==> config.mk <==
export PLATFORM = asap7
export DESIGN_NAME = rng_sum_sequencer
export DESIGN_NICKNAME = d
export VERILOG_FILES = /design/src/rtl/rng_sum_sequencer_pkg.sv /design/src/rtl/rng_sum_sequencer_edge_detect.sv /design/src/rtl/rng_sum_sequencer.sv
export SDC_FILE = /design/constraint.sdc
export NUM_CORES = 1
export LEC_CHECK = 0
export ABC_AREA = 1
export BUFFER_PORTS_ARGS = -buffer_cell BUFx2_ASAP7_75t_R
export CAP_MARGIN = 20
export CORE_MARGIN = 2
export CORE_UTILIZATION = 35
export CORNER = BC
export DETAILED_ROUTE_END_ITERATION = 6
export HOLD_SLACK_MARGIN = 2.0
export PLACE_DENSITY = 0.62
export SYNTH_ARGS = -nofsm -noshare
export SYNTH_HDL_FRONTEND = slang
export SYNTH_HIERARCHICAL = 1
export SYNTH_MINIMUM_KEEP_SIZE = 0
export SYNTH_SLANG_ARGS = --single-unit
==> constraint.sdc <==
# times in ps, capacitances in fF
create_clock -name clk -period 170 [get_ports clk]
set_clock_uncertainty 5 [all_clocks]
set_input_delay 34 -clock clk [delete_from_list [all_inputs] [get_ports clk]]
set_output_delay 34 -clock clk [all_outputs]
set_load 2 [all_outputs]
==> src/rtl/rng_sum_sequencer_pkg.sv <==
// rng_sum_sequencer_pkg: shared state encodings and default widths for the sample sequencer
package rng_sum_sequencer_pkg;
  localparam logic [2:0] SEQ_IDLE = 3'd0;
  localparam logic [2:0] SEQ_REQ  = 3'd1;
  localparam logic [2:0] SEQ_WAIT = 3'd2;
  localparam logic [2:0] SEQ_ACC  = 3'd3;
  localparam logic [2:0] SEQ_DONE = 3'd4;
  localparam int DEF_DATA_W      = 8;
  localparam int DEF_NUM_SAMPLES = 3;
  localparam int DEF_SUM_W       = 10;
  localparam int DEF_RNG_LAT     = 1;
endpackage

==> src/rtl/rng_sum_sequencer_edge_detect.sv <==
// edge_detect: registered rising-edge detector with async active-low reset
module edge_detect (
  input  logic clk,
  input  logic rst,
  input  logic in,
  output logic rise
);
  logic q;
  always_ff @(posedge clk or negedge rst)
    if (!rst) q <= 1'b0;
    else q <= in;
  assign rise = in & ~q;
endmodule

==> src/rtl/rng_sum_sequencer.sv <==
// rng_sum_sequencer: runs NUM_SAMPLES generator/divider cycles per start edge and hands off the quotient sum
module rng_sum_sequencer
  import rng_sum_sequencer_pkg::*;
#(
  parameter int DATA_W      = DEF_DATA_W,
  parameter int NUM_SAMPLES = DEF_NUM_SAMPLES,
  parameter int SUM_W       = DEF_SUM_W,
  parameter int RNG_LAT     = DEF_RNG_LAT
) (
  input  logic              clk,
  input  logic              rst,
  input  logic              start,
  output logic              rng_start,
  input  logic [DATA_W-1:0] rng_data,
  output logic [DATA_W-1:0] div_dividend,
  input  logic [DATA_W-1:0] div_quotient,
  output logic [SUM_W-1:0]  sum_out,
  output logic              out_valid,
  input  logic              out_ready,
  output logic              busy,
  output logic [1:0]        sample_cnt
);
  localparam int CNT_W = RNG_LAT > 1 ? $clog2(RNG_LAT) : 1;
  logic [2:0] state;
  logic [CNT_W-1:0] wait_cnt;
  logic start_edge;
  edge_detect u_start (.clk(clk), .rst(rst), .in(start), .rise(start_edge));
  assign rng_start = state == SEQ_REQ;
  assign out_valid = state == SEQ_DONE;
  assign busy      = state != SEQ_IDLE;
  always_ff @(posedge clk or negedge rst)
    if (!rst) begin
      state        <= SEQ_IDLE;
      wait_cnt     <= '0;
      sum_out      <= '0;
      div_dividend <= '0;
      sample_cnt   <= '0;
    end else begin
      case (state)
        SEQ_IDLE:
          if (start_edge) begin
            sum_out    <= '0;
            sample_cnt <= '0;
            state      <= SEQ_REQ;
          end
        SEQ_REQ: begin
          wait_cnt <= CNT_W'(RNG_LAT - 1);
          state    <= SEQ_WAIT;
        end
        SEQ_WAIT:
          if (wait_cnt == '0) begin
            div_dividend <= rng_data;
            state        <= SEQ_ACC;
          end else wait_cnt <= wait_cnt - 1'b1;
        SEQ_ACC: begin
          sum_out <= sum_out + SUM_W'(div_quotient);
          if (sample_cnt == 2'(NUM_SAMPLES - 1)) state <= SEQ_DONE;
          else begin
            sample_cnt <= sample_cnt + 2'd1;
            state      <= SEQ_REQ;
          end
        end
        SEQ_DONE: if (out_ready) state <= SEQ_IDLE;
        default: state <= SEQ_IDLE;
      endcase
    end
endmodule

==> summary.txt, run 1 <==
STA
  • Tcrit/Tclk final: 114.0%
  • Fin Hold WS: 6.564 ps
  • Max-slew violation count: 0
  • Setup-failing EPs final: 12
  • Slew at the pin with the worst max-slew slack: about 80 ps
  • Final Hold Vio Count: 0
  • Fin crit period: 193.9 ps
  • Worst slew margin: 74.89%
  • Unrepaired setup endpoints after global routing: true
  • Fmax: between 5000 and 6000 MHz
  • Worst Slack Setup Final: -23.86 ps

Logic synthesis
  • Top-area cell type share of the netlist area: about two fifths
  • #FFs+latches synth: 24
  • Syn Area/Cell: 0.1320 sq um
  • Yosys top cell by area: DFFASRHQNx1
  • Most common cell in the synthesized netlist: INVx1
  • Post-synth ARST share: 100.0%
  • YS warnings: 33
  • Synthesized instance count: 171
  • Distinct cell type count after synthesis: 34
  • Synth top cells by count: INVx1, DFFASRHQNx1, AND3x1, AO21x1, OAI21x1
  • Ys flop type: DFFASRHQNx1
  • Mapped Area: about 23 sq um
  • Sequential cell area fraction in the yosys report: roughly two fifths
  • Most area-consuming cells after synthesis: DFFASRHQNx1, OAI21x1, INVx1, AND3x1, AO21x1

Layout
  • Register area: 9.098 sq um
  • # diodes: 0
  • Fill count: 347
  • Nets: roughly 300
  • Fraction of layout cells with a size suffix above 1: between 40% and 50%
  • Multi-input logic area: 11.55 sq um
  • Synth-to-Final Area Change: 45.22%

Place
  • # port buffers: 42
  • Post-DP HPWL: 392.2 microns
  • DP Worst Slack: -18.84 ps
  • Placer Congestion: between 0.5 and 0.6

Worst setup path
  • CP top delay family: compound AO/OA/AOI/OAI gates
  • Worst Path Max Fanout: 4
  • Critical-path top delay cell: DFFASRHQNx1
  • CP Capture Type: flip-flop
  • FF-to-FF Start: sum_out[0]
  • Most frequent CP cell: INVx2
  • Worst Setup SP: sum_out[0]
  • Worst path max stage delay: between 40 and 50 ps
  • Critical path class: flip-flop to flip-flop
  • Buf/Inv on CP: 3
  • Critical path arrival: around 220 ps
  • Critical Path Source Type: flip-flop
  • Critical Path RT: around 190 ps
  • Worst path cell trace: INVx2 -> NAND2x2 -> INVx2 -> FAx1 -> INVx1 -> NAND2x1 -> AOI22x1 -> AOI21x1 -> OR2x2 -> OAI21x1

Pwr
  • Cell Pwr Density: 52,110 mW/mm^2
  • Worst-case vdd ir drop: roughly 0.0081 V
  • Leak pwr: 0.01808 uW

Global route
  • First-pass GRT wire length: between 700 and 800 microns
  • Congestion Overflow GR: 0
  • Largest net degree at the start of global routing: 25
  • Global route hottest layer: M2
  • GR Util M3: about 8%
  • Via count of the first global-routing pass: approximately 1.7k
  • GRT Resource Usage Total: under 10%
  • M2 GRT Util: roughly 8.7%
  • GR Util M4: less than 1%

Floorplan
  • Cell Rows: 29
  • Die Y: 12.03 microns
  • Starting Density: around 36%
  • Core area: 62.15 sq um
  • Die extent in x: around 12 microns
  • Num ports: 43
  • Die area: around 140 sq um

Min path
  • Hold WC Path Type: input port to flip-flop
  • Worst hold start: out_ready

Drt
  • Via total after detailed routing: ~1.7k
  • Final WL: roughly 480 microns
  • Post-DR wirelength/cell: around 1.4 microns
  • Post-route ant nets: 0
  • DR DRC count: 0
  • DR vias/cell: between 5 and 6
  • DRT iter0 DRCs: 40
  • Drt pass-1 iters: 2

Outcome
  • Violated checks: negative setup slack
  • Outcome: finished, violations left

Clocking
  • Worst-path clk slew: between 30 and 40 ps
  • Root Driver: BUFx2
  • Max Root-Sink Buffers: 2
  • Skew-Pair Late Insertion Delay: ~37 ps
  • CTS tree: built
  • TritonCTS buffer count: 3
  • H-Tree Depth: 1
  • Num Clock Sinks: 24

Flow run
  • # Max-Cap Violations: 0
## per-stage QoR
| stage | total power, uW | cell area (sq um) | util, % | std cells | TNS [ps] |
|---|---|---|---|---|---|
| after global placement | 1479 | 30.11 | 48.44 | 313 | -60.54 |
| final | 1708 | 32.78 | 52.73 | 334 | -157.9 |
| after floorplan | 1179 | 23.62 | - | 193 | -80.91 |
| after global routing | 1783 | 32.78 | 52.73 | 334 | -247.3 |
| after detailed placement | 1485 | 30.11 | 48.44 | 313 | -67.96 |
| after CTS | 1663 | 31.94 | 51.40 | 329 | -152.5 |
## logic make-up (layout without fill, tap and decap cells)
kind of cell    count (synthesis)  count (layout)  synth area share, %
simple gates                   48              48                20.80
flops                          24              24                40.31
other cells                     2              24               0.3876
fa+ha+maj                       2               2                1.486
buf+inv                        44             127                9.884
compound gates                 43              43                21.25
xor+xnor                        8               8                5.879
## what timing repair did
| action | in CTS | in global routing |
|---|---|---|
| setup buffers | 9 | 5 |
| gates resized for setup | 16 | 6 |
| endpoints found under the setup margin | 13 | 19 |
| endpoints found under the hold margin | 25 | 0 |
| hold buffers | 3 | 0 |
| pin swaps | 8 | 9 |
## path summary, 6_finish.rpt
check	to	slack, ps	cells after the start
max in group asynchronous	sum_out[8]	131	2
max	sum_out[9]	-24	10
min in group asynchronous	div_dividend[3]	8	2
min reg2reg	sum_out[8]	41	1
max reg2reg	sum_out[9]	-24	10
min	state[2]	7	3
## placed cells by master (no fill, tap or decap), types with 6 or more instances in the layout
cell	netlist	final
AND3x1	14	13
AO21x1	13	13
AOI21x1	7	7
BUFx2	1	42
BUFx3	0	34
BUFx6f	0	8
DFFASRHQNx1	24	24
INVx1	32	28
INVx2	7	10
NAND2x1	11	9
NOR2x1	7	6
OAI21x1	13	13
TIEHIx1	2	24
## worst min-delay path, delay by kind of cell
| family | cells | cell delay [ps] |
|---|---|---|
| simple gates | 1 | 13 |
| buf+inv | 1 | 10 |
| compound gates | 1 | 6 |
## registers in the layout (all words and copies together), names as in the netlist
signal / count
sum_out: 10
div_dividend: 8
state: 3
sample_cnt: 2
u_start/q: 1
## layout make-up
| type | instances | area share, % |
|---|---|---|
| well taps | 58 | 5.160 |
| clock buffers | 3 | 0.6673 |
| tie cells | 24 | 3.203 |
| clock inverters | 1 | 0.2224 |
| multi-input cells | 101 | 35.23 |
| inverters | 42 | 6.450 |
| flip-flops and latches | 24 | 27.76 |
| repair buffers | 81 | 21.31 |
## power by group
| part | total, uW | leakage [uW] | internal (uW) | switching, uW |
|---|---|---|---|---|
| clock network | 97.3 | 0.000179 | 27.8 | 69.5 |
| logic | 1190 | 0.0152 | 606 | 587 |
| registers | 417 | 0.00271 | 341 | 76.3 |
| total | 1710 | 0.0181 | 975 | 733 |
## layer usage
metal / share of wire (%) / vias to the layer above / wire [microns]
M1: - / 718 / -
M2: 40 / 914 / 191
M4: 6.3 / 35 / 30
M7: 0 / - / 0
M3: 46 / 70 / 218
M5: 7.9 / 2 / 38
M6: 0 / 0 / 0
Note: power is estimated with default switching activity, not from simulation.
==> run 2, diff against run 1 <==
Settings changed: SLEW_MARGIN set to 20.
Clock period 170 ps to 165 ps, I/O delays scaled along.
==> run 2 against run 1 <==
  * The run still ends with negative setup slack unresolved
  * Worst hold slack worse by 1.0 ps
  * Worst setup slack got worse by 0.41 ps
  * Routed wire length grew 0.21%
  * Via count increased by 3.1%
  * Global-route usage is essentially flat
  * Sequential share of layout area is 0.59 points lower
  * Combinational power increased by 8%
  * Cell count grew 2.1%
  * Critical endpoint is now rng_start
  * Register-to-register slack better by 2 ps
  * Power grew 6.1%
==> summary.txt, run 2 (synthesis results as in run 1) <==
Outcome
  • Outcome: finished, violations left (unchanged)
  • Violated checks: negative setup slack (unchanged)

Clocking
  • CTS tree: built (unchanged)
  • Max Root-Sink Buffers: 2 (unchanged)
  • Root Driver: BUFx2 (unchanged)
  • Skew-Pair Late Insertion Delay: 37 ps (about the same)
  • Num Clock Sinks: 24 (unchanged)
  • H-Tree Depth: 1 (unchanged)
  • Worst-path clk slew: 33 ps (was 32 ps)
  • TritonCTS buffer count: 3 (unchanged)

Layout
  • Fraction of layout cells with a size suffix above 1: 48.41% (was 45.65%)
  • Synth-to-Final Area Change: 48.38% (was 45.22%)
  • # diodes: 0 (unchanged)
  • Layout Utilization: 53.88% (was 52.73%)
  • Largest reg by FF count: sum_out (unchanged)
  • Number of flip-flops in the largest register: 10 (unchanged)
  • Post-Layout Inst Area: 33.49 sq um (was 32.78 sq um)
  • Biggest regs: sum_out (10), div_dividend (8), state (3) (unchanged)
  • Nets: 305 (was 298)
  • Commonest cells after routing, fill and taps aside: BUFx3, BUFx2, INVx1 (was BUFx2, BUFx3, INVx1)
  • Most common cell after layout, fill and taps aside: BUFx3 (was BUFx2)

STA
  • Slew at the pin with the worst max-slew slack: 79.30 ps (was 80.36 ps)
  • Worst slew margin: 75.22% (was 74.89%)
  • Final Hold Vio Count: 0 (unchanged)
  • Fin crit period: about 190 ps
  • Unrepaired setup endpoints after global routing: true (unchanged)
  • Setup-failing EPs final: 16 (was 12)
  • Fmax: 5283 MHz
  • Tcrit/Tclk final: 114.7%
  • Max-slew violation count: 0 (unchanged)
  • Worst Slack Setup Final: -24.27 ps (was -23.86 ps)

Drt
  • DR vias/cell: 5.258 (was 5.207)
  • Via total after detailed routing: 1,793 (was 1,739)
  • Post-DR wirelength/cell: 1.408 microns (was 1.434 microns)
  • Post-route ant nets: 0 (unchanged)
  • Final WL: 480 microns (was 479 microns)
  • DR DRC count: 0 (unchanged)
  • Drt pass-1 iters: 2 (unchanged)
  • DRT iter0 DRCs: 15 (was 40)

Pwr
  • Leak pwr: 0.01875 uW (was 0.01808 uW)
  • Cell Pwr Density: 54,130 mW/mm^2 (was 52,110 mW/mm^2)
  • Worst-case vdd ir drop: 0.009987 V (was 0.008145 V)
  • Total power draw: 1813 uW (was 1708 uW)

Min path
  • Hold path cells: 3 (unchanged)
  • Hold Path Sink: state[2] (unchanged)
  • Worst hold start: out_ready (unchanged)
  • Hold WC Path Type: input port to flip-flop (unchanged)

Floorplan
  • Die extent in x: 12.03 microns (unchanged)
  • Starting Density: 36.31% (unchanged)
  • Core area: 62.15 sq um (unchanged)
  • Die Y: 12.03 microns (unchanged)
  • Cell Rows: 29 (unchanged)
  • Die area: 144.7 sq um (unchanged)
  • Num ports: 43 (unchanged)

Worst setup path
  • Worst R2R Setup Slack: -22 ps (was -24 ps)
  • Critical path class: flip-flop to primary output (was flip-flop to flip-flop)
  • Critical Path RT: 127 ps (was 192 ps)
  • R2r endpoint: sum_out[9] (unchanged)
  • Critical Path Source Type: flip-flop (unchanged)
  • Reg2Reg Depth: 10 (unchanged)
  • Worst Path Max Fanout: 3 (was 4)
  • Critical path arrival: 151 ps (was 215 ps)
  • CP Capture Type: primary output (was flip-flop)
  • FF-to-FF Start: sum_out[0] (unchanged)

Place
  • DP Worst Slack: -23.88 ps (was -18.84 ps)
  • # port buffers: 42 (unchanged)
  • Post-DP HPWL: 391.5 microns (was 392.2 microns)
  • Area after DPL: 30.63 sq um (was 30.11 sq um)
  • Placer Congestion: 0.5227 (was 0.5215)

Global route
  • First-pass GRT wire length: 796 microns (was 798 microns)
  • Largest net degree at the start of global routing: 25 (unchanged)
  • GRT Resource Usage Total: 4.112% (was 4.085%)
  • Congestion Overflow GR: 0 (unchanged)
  • Via count of the first global-routing pass: 1,746 (was 1,710)

Flow run
  • # Max-Cap Violations: 0 (unchanged)
[run 2: how the worst max path moves through the flow]
stage                     startpoint          to  slack (ps)  depth (start not counted)
after floorplan           sum_out[0]  sum_out[4]         -28                          9
after detailed placement  sum_out[0]  sum_out[9]         -24                         10
after global routing        state[0]   rng_start         -31                          4
final                       state[0]   rng_start         -24                          4
after global placement    sum_out[0]  sum_out[9]         -22                         10
after CTS                 sum_out[0]  sum_out[9]         -27                         10
[run 2: timing repair]
item	4_1_cts	5_1_grt
setup buffers	8	10
endpoints found under the hold margin	25	0
gates resized for setup	17	15
gates cloned	0	0
pin swaps	10	5
hold buffers	3	0
setup endpoints to repair	13	24
[run 2: report_power, final]
part / leakage [uW] / internal [uW] / switching [uW]
clock: 0.000179 / 28.6 / 71.7
combinational: 0.0159 / 667 / 622
sequential: 0.00271 / 351 / 72.8
total: 0.0188 / 1050 / 767
[run 2: metrics by stage]
stage               setup TNS [ps]  hold slack, ps  std cells
finish                      -195.5           5.526        341
CTS                         -222.1           5.006        334
detailed placement          -95.14           30.61        319
global route                -294.0           3.203        341
floorplan                   -103.1           11.10        193
global placement            -87.05           30.51        319
[run 2: layout make-up]
class | instances | area, sq um
inverters | 42 | 2.129
repair buffers | 88 | 7.655
fillers | 383 | 28.66
well taps | 58 | 1.691
flip-flops and latches | 24 | 9.098
multi-input cells | 101 | 11.58
clock inverters | 1 | 0.07290
tie cells | 24 | 1.050
clock buffers | 3 | 0.2187
[run 2: critical path, cell delays in order, from the launching register on]
cell and delay [ps]:
DFFASRHQNx1 55, INVx2 11, BUFx6f 13, AND3x1 19
BUFx3 15
[run 2: routing by layer]
layer	track usage (%)	routed length (microns)	vias up
M1	-	-	731
M2	8.642	191	959
M3	8.249	224	70
M4	0.9714	28	33
M5	2.134	36	0
M6	0	0	0
M7	0	0	-
==> run 3, diff against run 2 <==
Settings changed: REMOVE_ABC_BUFFERS set to 1.
==> run 3 against run 2 <==
  * The flow still finishes with violations (negative setup slack)
  * Combinational power barely moved
  * Worst setup slack got worse by 1.4 ps
  * Sequential cell count did not move
  * Sequential share of layout area barely moved
  * Global-route usage rose by 0.052 points
  * Critical endpoint is now sum_out[8]
==> summary.txt, run 3 (synthesis results as in run 1) <==
Outcome
  • Outcome: finished, violations left (unchanged)
  • Violated checks: negative setup slack (unchanged)

Global route
  • First-pass GRT wire length: 809 microns (was 796 microns)
  • GR Util M4: 1.106% (was 0.9714%)
  • Via count of the first global-routing pass: 1,774 (was 1,746)
  • Global route hottest layer: M2 (unchanged)
  • Congestion Overflow GR: 0 (unchanged)
  • GRT Resource Usage Total: 4.164% (was 4.112%)
  • M2 GRT Util: 8.743% (was 8.642%)
  • Largest net degree at the start of global routing: 25 (unchanged)
  • GR Util M3: 8.393% (was 8.249%)

Place
  • # port buffers: 42 (unchanged)
  • Area after DPL: 31.22 sq um (was 30.63 sq um)
  • Placer Congestion: 0.5168 (was 0.5227)
  • Post-DP HPWL: 391.5 microns (unchanged)
  • DP Worst Slack: -27.23 ps (was -23.88 ps)

Layout
  • Most common cell after layout, fill and taps aside: BUFx3 (unchanged)
  • Commonest cells after routing, fill and taps aside: BUFx3, BUFx2, INVx1 (unchanged)
  • # diodes: 0 (unchanged)
  • Biggest regs: sum_out (10), div_dividend (8), state (3) (unchanged)
  • Synth-to-Final Area Change: 48.51% (was 48.38%)
  • Largest reg by FF count: sum_out (unchanged)
  • Nets: 309 (was 305)
  • Fraction of layout cells with a size suffix above 1: 46.69% (was 48.41%)
  • Post-Layout Inst Area: 33.52 sq um (was 33.49 sq um)
  • Fill count: 367 (was 383)
  • Number of flip-flops in the largest register: 10 (unchanged)

Flow run
  • # Max-Cap Violations: 0 (unchanged)

Pwr
  • Internal Power: 1062 uW (was 1046 uW)
  • Cell Pwr Density: 54,300 mW/mm^2 (was 54,130 mW/mm^2)
  • Combinational Power Share: 71.4% (was 71.1%)
  • Worst-case vdd ir drop: 0.008744 V (was 0.009987 V)
  • Clock Power Share: 5.5% (about the same)
  • Switch share: 41.63% (was 42.28%)
  • Psw: 757.7 uW (was 766.6 uW)
  • Part of the power in registers: 23.1% (was 23.4%)
  • Leak pwr: 0.01866 uW (was 0.01875 uW)

STA
  • Fmax: 5246 MHz (was 5283 MHz)
  • Fin Hold WS: 4.456 ps (was 5.526 ps)
  • Max-slew violation count: 0 (unchanged)
  • Worst Slack Setup Final: -25.63 ps (was -24.27 ps)
  • Fin crit period: 190.6 ps (was 189.3 ps)
  • Unrepaired setup endpoints after global routing: true (unchanged)
  • Setup-failing EPs final: 14 (was 16)
  • Worst slew margin: 74.79% (was 75.22%)
  • Setup total negative slack: -189.6 ps (was -195.5 ps)
  • Slew at the pin with the worst max-slew slack: 80.69 ps (was 79.30 ps)
  • Final Hold Vio Count: 0 (unchanged)
  • Tcrit/Tclk final: 115.5% (was 114.7%)

Floorplan
  • Cell Rows: 29 (unchanged)
  • Die area: 144.7 sq um (unchanged)
  • Core area: 62.15 sq um (unchanged)
  • Starting Density: 36.31% (unchanged)
  • Num ports: 43 (unchanged)
  • Die extent in x: 12.03 microns (unchanged)
  • Die Y: 12.03 microns (unchanged)

Worst setup path
  • Critical path arrival: 211 ps (was 151 ps)
  • Critical Path RT: 185 ps (was 127 ps)
  • Worst path cell trace: INVx2 -> NAND2x1 -> INVx1 -> FAx1 -> INVx1 -> NAND2x1 -> AOI22x1 -> AOI21x1 -> OAI21x1 -> AOI21x1 (was INVx2 -> BUFx6f -> AND3x1 -> BUFx3)
  • Critical Path Source Type: flip-flop (unchanged)
  • Critical path class: flip-flop to flip-flop (was flip-flop to primary output)
  • CP Capture Type: flip-flop (was primary output)
  • Critical-path top delay cell: DFFASRHQNx1 (unchanged)
  • Worst path max stage delay: 46 ps (was 55 ps)
  • Worst Path Max Fanout: 4 (was 3)

Clocking
  • H-Tree Depth: 1 (unchanged)
  • Max Root-Sink Buffers: 2 (unchanged)
  • CTS tree: built (unchanged)
  • Num Clock Sinks: 24 (unchanged)
  • Skew-Pair Late Insertion Delay: 38 ps (was 37 ps)
  • Worst-path clk slew: 33 ps (about the same)
  • TritonCTS buffer count: 3 (unchanged)
  • Root Driver: BUFx2 (unchanged)

Drt
  • Via total after detailed routing: 1,819 (was 1,793)
  • DR DRC count: 0 (unchanged)
  • DRT iter0 DRCs: 17 (was 15)
  • Drt pass-1 iters: 2 (unchanged)
  • Final WL: 485 microns (was 480 microns)
  • Post-route ant nets: 0 (unchanged)
  • DR vias/cell: 5.272 (was 5.258)
  • Post-DR wirelength/cell: 1.406 microns (was 1.408 microns)

Min path
  • Hold WC Path Type: input port to flip-flop (unchanged)
-- run 3: cell type report --
type / count / area (sq um) / area share, %
tap: 58 / 1.691 / 5.046
clock buffer: 3 / 0.2187 / 0.6525
inverter: 42 / 2.100 / 6.264
tie: 24 / 1.050 / 3.132
clock inverter: 1 / 0.07290 / 0.2175
timing repair buffer: 92 / 8.019 / 23.92
sequential: 24 / 9.098 / 27.14
multi-input combinational: 101 / 11.27 / 33.62
-- run 3: power groups by stage --
stage          registers, uW  clock network [uW]  logic, uW
6_report                 421                 100       1300
2_1_floorplan            442                   0        753
3_3_place_gp             433                   0       1160
5_1_grt                  428                 107       1360
4_1_cts                  421                 103       1290
3_5_place_dp             433                   0       1170
-- run 3: metal layers --
layer / wire length [microns] / vias to the layer above
M4: 35 / 32
M1: - / 739
M6: 0 / 0
M7: 0 / -
M3: 228 / 89
M5: 32 / 0
M2: 189 / 959
-- run 3: critical path, delay by kind of cell (launching register included) --
family                     cells  cell delay, ps
AOI/OAI and AO/OA              4              56
DFF                            1              46
buffers and inverters          3              27
and+or+nand+nor                2              23
adders and majority gates      1              20
-- run 3: timing repair --
action / in CTS / in global routing
hold endpoints to repair: 25 / 0
pin swaps: 3 / 1
hold buffers: 3 / 0
setup buffers: 9 / 5
gates resized for setup: 19 / 7
setup endpoints to repair: 16 / 22
-- run 3: per-stage QoR --
step / utilization, % / instances / total power (uW)
2_1_floorplan: - / 191 / 1195
3_3_place_gp: 50.22 / 326 / 1595
3_5_place_dp: 50.22 / 326 / 1601
4_1_cts: 53.30 / 342 / 1812
5_1_grt: 53.93 / 345 / 1898
6_report: 53.93 / 345 / 1820
-- run 3: final timing paths --
check | start | endpoint | slack, ps | cells past startpoint
worst max-delay path | sum_out[0] | sum_out[8] | -26 | 10
worst min-delay path | out_ready | state[2] | 4 | 3
worst max register to register | sum_out[0] | sum_out[8] | -26 | 10
worst min register to register | sum_out[8] | sum_out[8] | 40 | 1
max in group asynchronous | rst | sum_out[5] | 126 | 2
min in group asynchronous | rst | div_dividend[6] | 7 | 2
